Note: the PDK is modified. The flow below ran on IHP SG13G2 with a modified .lib file, in which the cells' delays, pin capacitances and power were randomly rescaled. The results are therefore not those of the original IHP SG13G2. The other PDK files (.lef, .gds, wire RC) are unchanged.

<file path="src/rtl/uart_tx_pkg.sv">
`default_nettype none
// ============================================================================
// Module      : uart_tx_pkg
// Description : Shared register offsets, STATUS bit indices and TX FSM states
//               for the memory-mapped UART transmitter.
// Revision    : 1.0 - initial release
// ============================================================================
package uart_tx_pkg;

    localparam logic [1:0] DATA_OFS = 2'd0;
    localparam logic [1:0] STAT_OFS = 2'd1;

    localparam int BUSY    = 0;
    localparam int FULL    = 1;
    localparam int EMPTY   = 2;
    localparam int OVF     = 3;
    localparam int CNT_LSB = 4;

    typedef enum logic [1:0] {
        IDLE  = 2'd0,
        START = 2'd1,
        DATA  = 2'd2,
        STOP  = 2'd3
    } uart_state_t;

endpackage
`default_nettype wire

</file>
<file path="src/rtl/sync_fifo.sv">
`default_nettype none
// ============================================================================
// Module      : sync_fifo
// Description : Single-clock FIFO with occupancy count; dout shows the head
//               entry combinationally, push when full and pop when empty are
//               ignored.
// Revision    : 1.0 - initial release
// ============================================================================
module sync_fifo #(
    parameter  int WIDTH = 8,
    parameter  int DEPTH = 4,
    localparam int AW    = $clog2(DEPTH),
    localparam int CW    = AW + 1
) (
    input  logic             clk,
    input  logic             rstn,
    input  logic             push,
    input  logic             pop,
    input  logic [WIDTH-1:0] din,
    output logic [WIDTH-1:0] dout,
    output logic             full,
    output logic             empty,
    output logic [CW-1:0]    count
);

    logic [WIDTH-1:0] r_mem [DEPTH];
    logic [AW-1:0]    r_wr_ptr;
    logic [AW-1:0]    r_rd_ptr;
    logic [CW-1:0]    r_count;
    logic             w_push;
    logic             w_pop;

    assign full   = (r_count == CW'(DEPTH));
    assign empty  = (r_count == '0);
    assign count  = r_count;
    assign dout   = r_mem[r_rd_ptr];
    assign w_push = push && !full;
    assign w_pop  = pop && !empty;

    always_ff @(posedge clk) begin
        if (w_push) begin
            r_mem[r_wr_ptr] <= din;
        end
    end

    always_ff @(posedge clk) begin
        if (!rstn) begin
            r_wr_ptr <= '0;
            r_rd_ptr <= '0;
            r_count  <= '0;
        end else begin
            if (w_push) begin
                r_wr_ptr <= r_wr_ptr + AW'(1);
            end
            if (w_pop) begin
                r_rd_ptr <= r_rd_ptr + AW'(1);
            end
            case ({w_push, w_pop})
                2'b10:   r_count <= r_count + CW'(1);
                2'b01:   r_count <= r_count - CW'(1);
                default: r_count <= r_count;
            endcase
        end
    end

endmodule
`default_nettype wire

</file>
<file path="src/rtl/uart_tx_mmio.sv">
`default_nettype none
// ============================================================================
// Module      : uart_tx_mmio
// Description : Memory-mapped 8N1 UART transmitter with a byte FIFO, a STATUS
//               register and a sticky overflow flag.
// Revision    : 1.0 - initial release
// ============================================================================
module uart_tx_mmio
    import uart_tx_pkg::*;
#(
    parameter logic [31:0] BASE         = 32'h0000_4000,
    parameter int          CLKS_PER_BIT = 1250,
    parameter int          DEPTH        = 4
) (
    input  logic        clk,
    input  logic        rstn,
    input  logic [31:0] addr,
    input  logic [31:0] wdata,
    input  logic [3:0]  wmask,
    input  logic        strb,
    output logic [31:0] rdata,
    output logic        tx
);

    localparam int             CW          = $clog2(DEPTH) + 1;
    localparam int             BW          = $clog2(CLKS_PER_BIT);
    localparam logic [BW-1:0]  C_BAUD_LAST = BW'(CLKS_PER_BIT - 1);

    logic          w_sel;
    logic [1:0]    w_idx;
    logic          w_wr;
    logic          w_push;
    logic          w_pop;
    logic          w_ovf_set;
    logic          w_ovf_clr;
    logic          w_full;
    logic          w_empty;
    logic [CW-1:0] w_count;
    logic [7:0]    w_head;
    logic [31:0]   w_status;
    logic          w_baud_end;
    logic          w_unused;

    uart_state_t   r_state;
    logic [BW-1:0] r_baud;
    logic [2:0]    r_bit_cnt;
    logic [7:0]    r_shift;
    logic          r_ovf;

    assign w_sel      = (addr[31:4] == BASE[31:4]);
    assign w_idx      = addr[3:2];
    assign w_wr       = w_sel && (wmask != 4'b0000);
    assign w_push     = w_wr && (w_idx == DATA_OFS) && wmask[0];
    assign w_ovf_set  = w_push && w_full;
    assign w_ovf_clr  = w_wr && (w_idx == STAT_OFS) && wmask[0] && wdata[3];
    assign w_baud_end = (r_baud == C_BAUD_LAST);
    assign w_unused   = ^{addr[1:0], wdata[31:8]};

    // The FSM takes the head byte when idle, or at the end of a stop bit to chain frames.
    assign w_pop = !w_empty &&
                   ((r_state == IDLE) || ((r_state == STOP) && w_baud_end));

    sync_fifo #(
        .WIDTH (8),
        .DEPTH (DEPTH)
    ) u_fifo (
        .clk   (clk),
        .rstn  (rstn),
        .push  (w_push),
        .pop   (w_pop),
        .din   (wdata[7:0]),
        .dout  (w_head),
        .full  (w_full),
        .empty (w_empty),
        .count (w_count)
    );

    always_comb begin
        w_status                 = '0;
        w_status[BUSY]           = (r_state != IDLE);
        w_status[FULL]           = w_full;
        w_status[EMPTY]          = w_empty;
        w_status[OVF]            = r_ovf;
        w_status[CNT_LSB +: CW]  = w_count;
    end

    always_ff @(posedge clk) begin
        if (!rstn) begin
            rdata <= '0;
        end else if (strb && w_sel && (w_idx == STAT_OFS)) begin
            rdata <= w_status;
        end else begin
            rdata <= '0;
        end
    end

    // Set has priority so an overflow in the clearing cycle is not lost.
    always_ff @(posedge clk) begin
        if (!rstn) begin
            r_ovf <= 1'b0;
        end else if (w_ovf_set) begin
            r_ovf <= 1'b1;
        end else if (w_ovf_clr) begin
            r_ovf <= 1'b0;
        end
    end

    // tx is registered from the current state, so the line lags the state by one cycle.
    always_ff @(posedge clk) begin
        if (!rstn) begin
            r_state   <= IDLE;
            r_baud    <= '0;
            r_bit_cnt <= '0;
            r_shift   <= '0;
            tx        <= 1'b1;
        end else begin
            case (r_state)
                IDLE: begin
                    tx <= 1'b1;
                    if (w_pop) begin
                        r_shift   <= w_head;
                        r_bit_cnt <= '0;
                        r_baud    <= '0;
                        r_state   <= START;
                    end
                end
                START: begin
                    tx <= 1'b0;
                    if (w_baud_end) begin
                        r_baud  <= '0;
                        r_state <= DATA;
                    end else begin
                        r_baud <= r_baud + BW'(1);
                    end
                end
                DATA: begin
                    tx <= r_shift[0];
                    if (w_baud_end) begin
                        r_baud    <= '0;
                        r_shift   <= {1'b0, r_shift[7:1]};
                        r_bit_cnt <= r_bit_cnt + 3'd1;
                        if (r_bit_cnt == 3'd7) begin
                            r_state <= STOP;
                        end
                    end else begin
                        r_baud <= r_baud + BW'(1);
                    end
                end
                STOP: begin
                    tx <= 1'b1;
                    if (w_baud_end) begin
                        r_baud <= '0;
                        if (w_pop) begin
                            r_shift   <= w_head;
                            r_bit_cnt <= '0;
                            r_state   <= START;
                        end else begin
                            r_state <= IDLE;
                        end
                    end else begin
                        r_baud <= r_baud + BW'(1);
                    end
                end
                default: begin
                    tx      <= 1'b1;
                    r_state <= IDLE;
                end
            endcase
        end
    end

endmodule
`default_nettype wire

</file>
<file path="config.mk">
export PLATFORM = ihp-sg13g2
export DESIGN_NAME = uart_tx_mmio
export DESIGN_NICKNAME = d
export VERILOG_FILES = /design/src/rtl/uart_tx_pkg.sv /design/src/rtl/sync_fifo.sv /design/src/rtl/uart_tx_mmio.sv
export SDC_FILE = /design/constraint.sdc
export NUM_CORES = 1
export LEC_CHECK = 0
export BUFFER_PORTS_ARGS = -buffer_cell sg13g2_buf_2
export CAP_MARGIN = 15
export CELL_PAD_IN_SITES_DETAIL_PLACEMENT = 2
export CELL_PAD_IN_SITES_GLOBAL_PLACEMENT = 2
export CORE_ASPECT_RATIO = 1.1
export CORE_MARGIN = 20
export CORE_UTILIZATION = 25
export CTS_CLUSTER_DIAMETER = 200
export CTS_CLUSTER_SIZE = 5
export DETAILED_ROUTE_END_ITERATION = 16
export HOLD_SLACK_MARGIN = 0.08
export LIB_FILES = /design/modified/sg13g2_stdcell_typ_1p20V_25C.lib
export MAX_ROUTING_LAYER = Metal4
export PLACE_DENSITY = 0.62
export SKIP_CTS_REPAIR_TIMING = 1
export SYNTH_ARGS = -nofsm -noshare
export SYNTH_HDL_FRONTEND = slang
export SYNTH_SLANG_ARGS = --single-unit
</file>
<file path="constraint.sdc">
create_clock -name clk -period 3.7 [get_ports clk]
set_input_delay 0.37 -clock clk [delete_from_list [all_inputs] [get_ports clk]]
set_output_delay 0.37 -clock clk [all_outputs]
set_load 0.005 [all_outputs]
</file>
<file path="ihp-sg13g2_excerpts/config.mk">
# Some lines of ihp-sg13g2/config.mk
# The design's config.mk overrides what is set with ?=.
export DONT_USE_CELLS += \
sg13g2_lgcp_1 \
sg13g2_sighold \
sg13g2_slgcp_1 \
sg13g2_dfrbp_2
export MIN_ROUTING_LAYER    ?= Metal2
export MAX_ROUTING_LAYER    ?= Metal5
</file>
<file path="ihp-sg13g2_excerpts/tech.lef">
# Some lines of ihp-sg13g2/lef/sg13g2_tech.lef
LAYER Metal2
  TYPE ROUTING ;
  DIRECTION VERTICAL ;
  PITCH 0.48 ;
  WIDTH 0.20 ;
END Metal2
LAYER Metal3
  TYPE ROUTING ;
  DIRECTION HORIZONTAL ;
  PITCH 0.42 ;
  WIDTH 0.20 ;
END Metal3
LAYER Metal4
  TYPE ROUTING ;
  DIRECTION VERTICAL ;
  PITCH 0.48 ;
  WIDTH 0.20 ;
END Metal4
LAYER Metal5
  TYPE ROUTING ;
  DIRECTION HORIZONTAL ;
  PITCH 0.42 ;
  WIDTH 0.20 ;
END Metal5
# Some lines of ihp-sg13g2/lef/sg13g2_stdcell.lef
SITE CoreSite
  CLASS CORE ;
  SIZE 0.48 BY 3.78 ;
END CoreSite
</file>
<file path="ihp-sg13g2_excerpts/setRC.tcl">
# Some lines of ihp-sg13g2/setRC.tcl
# Resistance in kohm and capacitance in pF, per um of wire. Final timing uses extracted values instead.
set_layer_rc -layer Metal2 -resistance 2.53519E-03 -capacitance 1.69121E-04
set_layer_rc -layer Metal3 -resistance 1.54329E-03 -capacitance 1.82832E-04
set_layer_rc -layer Metal4 -resistance 6.31424E-04 -capacitance 1.66454E-04
set_layer_rc -layer Metal5 -resistance 6.84051E-04 -capacitance 8.57431E-05
set_wire_rc -signal -resistance 2.07259E-03 -capacitance 1.73072E-04
set_wire_rc -clock -resistance 2.48603E-03 -capacitance 1.44812E-04
</file>
<file path="ihp-sg13g2_excerpts/modified/cells.lib">
/* modified .lib: these are not the original PDK's values */
/* An excerpt, not the whole library; the values are the modified ones that the flow read. Cells:
   for some kinds of gate, the type with the most instances after synthesis (run 1). Some cells of
   the worst setup path after layout (run 1) are included. Delay tables are given for some arcs of
   that path, cut to the rows and columns near its slews and loads. Further tables are examples,
   with their first few index points only. Everything else is left out. */
/* /design/modified/sg13g2_stdcell_typ_1p20V_25C.lib (modified) */
library (sg13g2_stdcell_typ_1p20V_25C) {
  delay_model : table_lookup;
  capacitive_load_unit (1,pf);
  leakage_power_unit : "1pW";
  time_unit : "1ns";
  voltage_unit : "1V";
  nom_voltage : 1.2;
  power_lut_template (POWER_7x7ds1) {
    variable_1 : input_transition_time;
    variable_2 : total_output_net_capacitance;
  }
  lu_table_template (TIMING_DELAY_7x7ds1) {
    variable_1 : input_net_transition;
    variable_2 : total_output_net_capacitance;
  }
  power_lut_template (passive_POWER_7x1ds1) {
    variable_1 : input_transition_time;
  }
  cell (sg13g2_a21oi_1) {
    area : 9.072;
    cell_leakage_power : 120.201;
    pin (Y) {
      direction : "output";
      function : "!((A1*A2)+B1)";
      timing () {
        related_pin : "A1";
        timing_sense : negative_unate;
        timing_type : combinational;
        cell_fall (TIMING_DELAY_7x7ds1) {
          index_1 ("0.0966, 0.174, 0.3294");
          index_2 ("0.0234, 0.039");
          values ( \
            "0.283822, 0.387835", \
            "0.34331, 0.453109", \
            "0.437521, 0.565411" \
          );
        }
      }
    }
    pin (A1) {
      direction : "input";
      capacitance : 0.00370712;
    }
    pin (A2) {
      direction : "input";
      capacitance : 0.00375087;
    }
    pin (B1) {
      direction : "input";
      capacitance : 0.0035403;
    }
  }
  cell (sg13g2_and2_1) {
    area : 9.072;
    cell_leakage_power : 89.4465;
    pin (X) {
      direction : "output";
      function : "(A*B)";
      timing () {
        related_pin : "A";
        timing_sense : positive_unate;
        timing_type : combinational;
        cell_rise (TIMING_DELAY_7x7ds1) {
          index_1 ("0.0186, 0.0966");
          index_2 ("0.001, 0.0234");
          values ( \
            "0.0742532, 0.151292", \
            "0.110306, 0.188434" \
          );
        }
      }
    }
    pin (A) {
      direction : "input";
      capacitance : 0.00274596;
    }
    pin (B) {
      direction : "input";
      capacitance : 0.00273901;
    }
  }
  cell (sg13g2_buf_1) {
    area : 7.2576;
    cell_leakage_power : 60.6744;
    pin (X) {
      direction : "output";
      function : "A";
      timing () {
        related_pin : "A";
        timing_sense : positive_unate;
        timing_type : combinational;
        cell_rise (TIMING_DELAY_7x7ds1) {
          index_1 ("0.0186, 0.0966");
          index_2 ("0.001, 0.0234");
          values ( \
            "0.0581501, 0.134919", \
            "0.0970799, 0.174597" \
          );
        }
      }
      internal_power () {
        related_pin : "A";
        rise_power (POWER_7x7ds1) {
          index_1 ("0.0186, 0.0966");
          index_2 ("0.001, 0.0234, 0.039");
          values ( \
            "0.00502869, 0.00538949, 0.00538022", \
            "0.00478988, 0.00508562, 0.0051532" \
          );
        }
      }
    }
    pin (A) {
      direction : "input";
      capacitance : 0.00269343;
    }
  }
  cell (sg13g2_dfrbpq_1) {
    area : 48.9888;
    cell_leakage_power : 536.042;
    pin (Q) {
      direction : "output";
      function : "IQ";
      timing () {
        related_pin : "CLK";
        timing_sense : non_unate;
        timing_type : rising_edge;
        cell_fall (TIMING_DELAY_7x7ds1) {
          index_1 ("0.0186, 0.0966, 0.174");
          index_2 ("0.0234, 0.039, 0.0648");
          values ( \
            "0.334589, 0.38997, 0.481374", \
            "0.394965, 0.450565, 0.541922", \
            "0.435371, 0.49091, 0.582238" \
          );
        }
      }
    }
    pin (CLK) {
      direction : "input";
      capacitance : 0.0026035;
      internal_power () {
        rise_power (passive_POWER_7x1ds1) {
          index_1 ("0.0186, 0.0966");
          values ( \
            "0.0144713, 0.0139653" \
          );
        }
      }
    }
    pin (D) {
      direction : "input";
      capacitance : 0.00133444;
    }
    pin (RESET_B) {
      direction : "input";
      capacitance : 0.00478146;
    }
    ff (IQ,IQN) {
      clear : "RESET_B'";
      clocked_on : "CLK";
      next_state : "D";
    }
  }
  cell (sg13g2_inv_1) {
    area : 5.4432;
    cell_leakage_power : 70.5636;
    pin (Y) {
      direction : "output";
      function : "!(A)";
      timing () {
        related_pin : "A";
        timing_sense : negative_unate;
        timing_type : combinational;
        cell_rise (TIMING_DELAY_7x7ds1) {
          index_1 ("0.0186, 0.0966");
          index_2 ("0.001, 0.0234, 0.039");
          values ( \
            "0.0292019, 0.120554, 0.181955", \
            "0.0565634, 0.180878, 0.244726" \
          );
        }
      }
    }
    pin (A) {
      direction : "input";
      capacitance : 0.00306817;
    }
  }
  cell (sg13g2_mux2_1) {
    area : 18.144;
    cell_leakage_power : 145.34;
    pin (X) {
      direction : "output";
      function : "(!S*A0)+(S*A1)";
      timing () {
        related_pin : "A0";
        timing_sense : positive_unate;
        timing_type : combinational;
        cell_rise (TIMING_DELAY_7x7ds1) {
          index_1 ("0.0186, 0.0966, 0.174");
          index_2 ("0.001, 0.0234, 0.039");
          values ( \
            "0.139195, 0.263619, 0.341827", \
            "0.201765, 0.326775, 0.405154", \
            "0.244344, 0.370927, 0.449558" \
          );
        }
      }
      internal_power () {
        related_pin : "S";
        rise_power (POWER_7x7ds1) {
          index_1 ("0.0186, 0.0966, 0.174");
          index_2 ("0.001, 0.0234, 0.039");
          values ( \
            "0.0105291, 0.0109705, 0.0110024", \
            "0.0104231, 0.0108422, 0.01091", \
            "0.0103869, 0.0107239, 0.0107953" \
          );
        }
      }
    }
    pin (A0) {
      direction : "input";
      capacitance : 0.00236347;
    }
    pin (A1) {
      direction : "input";
      capacitance : 0.00245192;
    }
    pin (S) {
      direction : "input";
      capacitance : 0.00429276;
    }
  }
  cell (sg13g2_nand2_1) {
    area : 7.2576;
    cell_leakage_power : 43.8726;
    pin (Y) {
      direction : "output";
      function : "!(A*B)";
      timing () {
        related_pin : "A";
        timing_sense : negative_unate;
        timing_type : combinational;
        cell_rise (TIMING_DELAY_7x7ds1) {
          index_1 ("0.0186, 0.0966");
          index_2 ("0.001, 0.0234, 0.039");
          values ( \
            "0.0261257, 0.0998893, 0.14961", \
            "0.0502614, 0.14894, 0.200435" \
          );
        }
      }
    }
    pin (A) {
      direction : "input";
      capacitance : 0.00288593;
    }
    pin (B) {
      direction : "input";
      capacitance : 0.00297812;
    }
  }
  cell (sg13g2_nor2_1) {
    area : 7.2576;
    cell_leakage_power : 58.0465;
    pin (Y) {
      direction : "output";
      function : "!(A+B)";
      timing () {
        related_pin : "B";
        timing_sense : negative_unate;
        timing_type : combinational;
        cell_rise (TIMING_DELAY_7x7ds1) {
          index_1 ("0.3294, 0.6408, 1.263");
          index_2 ("0.001, 0.0234, 0.039");
          values ( \
            "0.16632, 0.560245, 0.752028", \
            "0.209452, 0.727052, 0.96409", \
            "0.265935, 0.956097, 1.26206" \
          );
        }
      }
    }
    pin (A) {
      direction : "input";
      capacitance : 0.00264539;
    }
    pin (B) {
      direction : "input";
      capacitance : 0.00253958;
    }
  }
  cell (sg13g2_o21ai_1) {
    area : 9.072;
    cell_leakage_power : 78.5168;
    pin (Y) {
      direction : "output";
      function : "!((A1+A2)*B1)";
      timing () {
        related_pin : "A1";
        timing_sense : negative_unate;
        timing_type : combinational;
        cell_rise (TIMING_DELAY_7x7ds1) {
          index_1 ("0.0186, 0.0966");
          index_2 ("0.001, 0.0234");
          values ( \
            "0.0775361, 0.259407", \
            "0.110604, 0.296997" \
          );
        }
      }
    }
    pin (A1) {
      direction : "input";
      capacitance : 0.00394471;
    }
    pin (A2) {
      direction : "input";
      capacitance : 0.0039085;
    }
    pin (B1) {
      direction : "input";
      capacitance : 0.00375527;
    }
  }
  cell (sg13g2_or2_1) {
    area : 9.072;
    cell_leakage_power : 73.5328;
    pin (X) {
      direction : "output";
      function : "(A+B)";
    }
    pin (A) {
      direction : "input";
      capacitance : 0.00237;
    }
    pin (B) {
      direction : "input";
      capacitance : 0.00220524;
    }
  }
  cell (sg13g2_or4_1) {
    area : 14.5152;
    pin (X) {
      direction : "output";
      function : "(A+B+C+D)";
      timing () {
        related_pin : "A";
        timing_sense : positive_unate;
        timing_type : combinational;
        cell_fall (TIMING_DELAY_7x7ds1) {
          index_1 ("0.0186, 0.0966, 0.174, 0.3294");
          index_2 ("0.001, 0.0234, 0.039");
          values ( \
            "0.290667, 0.426336, 0.490394", \
            "0.331516, 0.467151, 0.532331", \
            "0.360982, 0.497595, 0.562226", \
            "0.404939, 0.54491, 0.610667" \
          );
        }
      }
    }
    pin (A) {
      direction : "input";
      capacitance : 0.00248434;
    }
    pin (B) {
      direction : "input";
      capacitance : 0.00239726;
    }
    pin (C) {
      direction : "input";
      capacitance : 0.00236581;
    }
    pin (D) {
      direction : "input";
      capacitance : 0.002287;
    }
  }
  cell (sg13g2_tiehi) {
    area : 7.2576;
    cell_leakage_power : 63.292;
    pin (L_HI) {
      direction : "output";
      function : "1";
    }
  }
  cell (sg13g2_xnor2_1) {
    area : 14.5152;
    cell_leakage_power : 99.3312;
    pin (Y) {
      direction : "output";
      function : "!(A^B)";
      timing () {
        related_pin : "B";
        timing_sense : non_unate;
        timing_type : combinational;
        cell_rise (TIMING_DELAY_7x7ds1) {
          index_1 ("0.3294, 0.6408");
          index_2 ("0.001, 0.0234");
          values ( \
            "0.167607, 0.444012", \
            "0.214261, 0.575528" \
          );
        }
      }
    }
    pin (A) {
      direction : "input";
      capacitance : 0.0069148;
    }
    pin (B) {
      direction : "input";
      capacitance : 0.00625862;
    }
  }
}
</file>
# results with the modified .lib
* The excerpt's cells in the synthesized netlist (run 1) *
instances and area
  cell type                      count  area (µm²)
  dfrbpq_1                       74     3625.2
  mux2_1                         40     725.8
  buf_1                          38     275.8
  nor2_1                         36     261.3
  o21ai_1                        15     136.1
  nand2_1                        13     94.3
  a21oi_1                        10     90.7
  and2_1                         9      81.6
  inv_1                          9      49.0
  xnor2_1                        6      87.1
  or2_1                          2      18.1
  or4_1                          1      14.5
  tiehi                          1      7.3
  types not in the excerpt (19)  93     1257.2
  all cells                      347    6724.0

* Cell delays on the worst setup path of the routed design (run 1) *
With extracted wires. A load is pins plus wire; the timer also models wire resistance, so a delay can differ from the table's value at that load.

start of the path
  path type = reg-to-reg
  launch clock arrival = 0.3836 ns

arc by arc
  cell type  pins      edge in and out  wire delay to the input (ns)  input transition (ns)  output load (pF)  cell delay (ns)  output arrival (ns)
  dfrbpq_1   CLK to Q  rise to fall     0.0000                        0.0350                 0.0287            0.3656           0.7492
  or4_1      A to X    fall to fall     0.0006                        0.1495                 0.0093            0.4020           1.1518
  nor3_1     C to Y    fall to rise     0.0001                        0.0947                 0.0053            0.2262           1.3781
  a21oi_1    A1 to Y   rise to fall     0.0001                        0.2132                 0.0361            0.4600           1.8381
  nor2_1     B to Y    fall to rise     0.0006                        0.3876                 0.0242            0.6012           2.4400
  xnor2_1    B to Y    rise to rise     0.0002                        0.5198                 0.0076            0.2929           2.7331
  nor2_1     B to Y    rise to fall     0.0001                        0.2336                 0.0024            0.1274           2.8606

at the end point
  data arrival time = 2.8606 ns
  data required time = 3.8602 ns
  setup slack = 0.9996 ns

# results with the modified .lib
==> metrics.yaml, run 1 <==
status: "finished with violations"
path_delay_family: "simple AND/OR/NAND/NOR gates"
detail-route-antenna-nets: 0
globalplace.congestion: 0.611
row_count: 44
path_cells: "or4_1 > nor3_1 > a21oi_1 > nor2_1 > xnor2_1 > nor2_1"
grt_pass1_wl_mm: 21.0
htreeDepth: 4
setup_viol: 0
nNetsFinal: 562
synth.largest_area_cell: "dfrbpq_1"
drc: 0
dr.pass1.iters: 4
grt_use_total_pct: 6.27
wl_per_cell_um: 26.5
diodes: 0
critical_path.max_fanout: 8
layout-drive-gt1-share_pct: 14.7
timing.fmax_ghz: 0.370
finalCritPeriodShare_pct: 73.0
clkTransAtPathRegs_ns: 0.04
grt_start_max_net_pins: 17
cp-start-kind: "flop"
netlist-cell-type-count: 32
hpwl_mm: 10.2
slew_headroom_pct: 74.9
drt-total-wl_mm: 13.1
clkSinkCount: 74
global_route.overflow_total: 0
p_leak_nw: 1180
path_buf_inv: 0
cts-buffers-inserted: 17
tns_ns: 0
synth.yosys.seq_area_share_pct: 53.9
stdcell_area_um2: 8510
drt_iter0_drc: 61
coreArea_um2: 25900
synth_top_flop_cell: "dfrbpq_1"
clkLatencyLatePin_ns: 0.38
yosys-top-cells-count: "74 x dfrbpq_1, 40 x mux2_1, 38 x buf_1"
ys_top_cells_by_area: "dfrbpq_1 54%, mux2_1 11%, mux4_1 4.5%"
rsz0062_at_grt: "false"
synthToLayoutAreaGrowth_pct: 26.6
drv_fanout: 1
num_vias: 2609
fp.dieW_um: 196
avgSynthCellArea_um2: 19.4
grt_pass1_vias: 2984
cpPeakStageDelay_ns: 0.60
tightest_slew_ns: 0.630
dp_cells: 472
fin_cells: 495
period_needed_ns: 2.70
violations: "fanout limit"
min_path_type: "input pin to flop"
place_area_um2: 7720
cts_tree: "done"
maxCapViolations: 0
drv_slew: 0
path_class: "flop to flop"
cp_slowest_cell: "nor2_1"
yosysMostFrequentCell: "dfrbpq_1"
start_util_pct: 25.9
io_buffers: 49
synthesis.instances: 347
io_pins: 104
final_core_util_pct: 32.8
synth_area_um2: 6720
cts_max_path_buffers: 2
tapCellCount: 0
die-area_um2: 41600
antenna_found_initial: 0
synth-seq-cells: 74
power.density_nw_per_um2: 295
cp-end-kind: "flop"
whs_ns: 0.290
die_y_um: 212
crit_required_ns: 3.86
finalClockSkew_ns: 0.00525
yosysTopAreaCellShare_pct: 53.9
cts_root_buffer: "buf_8"
irDropWorstVdd_mv: 6.62
yosys_warnings: 1
vias_per_cell: 5.27
cpMostUsedCell: "nor2_1"
report.final.hold_viol_count: 0
arrival_ns: 2.86
-- state kept, by name, summed over array words and instances (netlist names), named ones only --
name,count
u_fifo.r_wr_ptr,2
u_fifo.count,3
r_ovf,1
r_bit_cnt,3
r_shift,8
tx,1
rdata,7
u_fifo.r_mem,32
r_baud,11
r_state,2
u_fifo.r_rd_ptr,2
-- logic make-up after synthesis --
family	after synthesis	synth area share [%]
AO/OA/AOI/OAI	31	4.42
buffers and inverters	48	4.94
multiplexers	48	15.3
other	2	0.216
AND/OR/NAND/NOR	132	18.6
XOR/XNOR	12	2.59
flip-flops	74	53.9
-- cell usage in the layout, fill, tap and decap left out, types with 10 or more instances in the layout --
master,count
a21oi_1,10
buf_1,23
buf_16,16
buf_2,49
dfrbpq_1,74
mux2_1,40
nand2_1,13
nand3_1,10
nor2_1,36
nor2b_1,10
nor3_1,18
o21ai_1,15
tiehi,74
tielo,25
-- per-layer routing --
metal,routed length [um],up-vias,GRT usage (%)
Metal4,42,0,0
Metal2,7810,1157,12.0
Metal3,5260,8,6.72
Metal1,-,1444,-
Metal5,0,-,-
-- through the flow --
step | worst slack, ns | total power, mW
after floorplan | 0.914 | 1.61
after CTS | 0.914 | 2.54
final | 1.00 | 2.52
after global placement | 0.768 | 1.65
after detailed placement | 0.763 | 1.65
after global routing | 0.641 | 2.59
-- worst reg2reg max path, stage delays in order, from the launching register on --
cell and delay (ns):
dfrbpq_1 0.37, or4_1 0.40, nor3_1 0.23, a21oi_1 0.46
nor2_1 0.60, xnor2_1 0.29, nor2_1 0.13
-- layout make-up --
type,instances,area (um2)
Clock buffer,23,793
Fill cell,1779,17400
Inverter,10,56.2
Multi-Input combinational cell,223,2750
Sequential cell,74,3630
Tie cell,99,719
Timing Repair Buffer,66,568
-- path summary, 6_finish.rpt --
path	from	end	slack (ns)	cells past startpoint
worst max-delay path	r_baud[1]	flop	1.0	6
worst max register to register	r_baud[1]	flop	1.0	6
worst min-delay path	rstn	tx	0.29	2
worst min register to register	r_ovf	rdata[3]	0.44	1
-- power by group --
group	internal, mW	switching [mW]	total (mW)
clock	0.592	0.286	0.880
sequential	1.46	0.0182	1.48
combinational	0.0765	0.0776	0.154
total	2.13	0.382	2.52
(Power assumes the default switching activity.)
==> run 2, diff against run 1 <==
Clock period 3.7 ns to 2.8 ns, I/O delays scaled along.
# results with the modified .lib
==> run 2 against run 1 <==
The flow still finishes with violations (fanout limit). Critical path depth grew 2. Count of clock-buffer cells in the layout unchanged. Core utilization rose by 0.084 points. Sequential power increased by 32%. Hold slack worse by 0.093 ns. First-iteration DRC count increased by 77%. Setup slack worse by 0.65 ns. Global-route usage about the same. Via count increased by 0.73%. Final cell count increased by 0.61%. Die area stayed put. Highest routed layer unchanged.
==> metrics.yaml, run 2 (synthesized netlist as in run 1, its figures left out) <==
status: "finished with violations"
violations: "fanout limit"
final_core_util_pct: 32.9
tns_ns: 0
path_class: "flop to flop"
regArea_um2: 3630
dr.pass1.iters: 4
fp.dieW_um: 196
routed-wl-metal4_um: 21
drc: 0
grt_pass1_wl_mm: 21.3
io_pins: 104
reg_top3: "u_fifo.r_mem: 32 flops, r_baud: 11 flops, r_shift: 8 flops"
nNetsFinal: 565
detail-route-antenna-nets: 0
drt_iter0_drc: 108
die-area_um2: 41600
clkSinkCount: 74
globalplace.congestion: 0.611
synthToLayoutAreaGrowth_pct: 26.9
rsz0062_at_grt: "false"
report.final.hold_viol_count: 0
cts_tree: "done"
drt-total-wl_mm: 13.5
global_route.overflow_total: 0
crit_required_ns: 2.96
route.metal3.wl_mm: 5.35
setup_viol: 0
period_needed_ns: 2.45
finalCritPeriodShare_pct: 87.4
timing.fmax_ghz: 0.409
clkTransAtPathRegs_ns: 0.04
cp-end-kind: "flop"
start_util_pct: 25.9
cpPeakStageDelay_ns: 0.40
final_cell_mix: "74 x dfrbpq_1, 74 x tiehi, 49 x buf_2"
p_leak_nw: 1180
clkLatencyLatePin_ns: 0.39
cts-buffers-inserted: 17
vias_per_cell: 5.28
min_path_type: "input pin to flop"
largest_register_ffs: 32
grt_start_max_net_pins: 17
num_vias: 2628
preCtsSetupSlack_ns: 0.170
io_buffers: 49
hpwl_mm: 10.6
power.density_nw_per_um2: 389
arrival_ns: 2.61
cts_max_path_buffers: 2
finalClockSkew_ns: 0.00663
tapCellCount: 0
setup_slack_ns: 0.353
coreArea_um2: 25900
fillers: 1795
htreeDepth: 4
grt_use_total_pct: 6.32
layout-drive-gt1-share_pct: 14.7
tightest_slew_ns: 0.662
path_cells: "or4_1 > nor4_2 > buf_1 > nand3_1 > o21ai_1 > buf_1 > nor2b_1 > nor3_1"
cp-start-kind: "flop"
diodes: 0
slew_headroom_pct: 73.6
critical_path.max_fanout: 8
antenna_found_initial: 0
maxCapViolations: 0
drv_slew: 0
regMostFlops: "u_fifo.r_mem"
drv_fanout: 1
cpMostUsedCell: "buf_1"
cp_slowest_cell: "or4_1"
wl_per_cell_um: 27.1
cts_root_buffer: "buf_8"
row_count: 44
grt_pass1_vias: 3042
irDropWorstVdd_mv: 3.71
die_y_um: 212
routedLengthmetal2_mm: 8.10
multi_input_area_um2: 2750
run 2: cell types whose count changed in the layout (fill, tap and decap cells not counted):
cell,previous run,this run
buf_1,23,26
run 2: metal layers:
layer | GRT usage [%] | share of wire [%]
Metal4 | 0 | 0.16
Metal2 | 12.1 | 60
Metal3 | 6.73 | 40
Metal5 | - | 0
run 2: final cells by class:
type / count / area share [%]
Clock buffer: 23 / 9.29
Multi-Input combinational cell: 223 / 32.2
Tie cell: 99 / 8.42
Inverter: 10 / 0.659
Sequential cell: 74 / 42.5
Timing Repair Buffer: 69 / 6.91
run 2: where the power goes:
| part | internal (mW) | switching, mW |
|---|---|---|
| logic | 0.102 | 0.104 |
| registers | 1.93 | 0.0254 |
| clock network | 0.783 | 0.376 |
| total | 2.82 | 0.505 |
run 2: final timing paths:
| kind | startpoint | endpoint | slack (ns) | cells after the start |
|---|---|---|---|---|
| max reg2reg | r_baud[1] | r_shift[2] | 0.35 | 8 |
| min | rstn | tx | 0.20 | 2 |
| max | r_baud[1] | r_shift[2] | 0.35 | 8 |
| min reg2reg | r_ovf | rdata[3] | 0.43 | 1 |
run 2: metrics by stage:
step                      instance area (um2)  total power, mW  hold WS (ns)  cells
after CTS                                8530             3.35         0.200    498
final                                    8530             3.32         0.197    498
after detailed placement                 7740             2.18         0.419    475
after floorplan                          7430             2.12         0.372    444
after global routing                     8530             3.42         0.194    498
after global placement                   7740             2.18         0.426    475
run 2: critical path, delay by kind of cell (launching register included):
family                 cells  cell delay, ns
flip-flops                 1            0.36
AND/OR/NAND/NOR            5            1.21
buffers and inverters      2            0.51
AO/OA/AOI/OAI              1            0.14
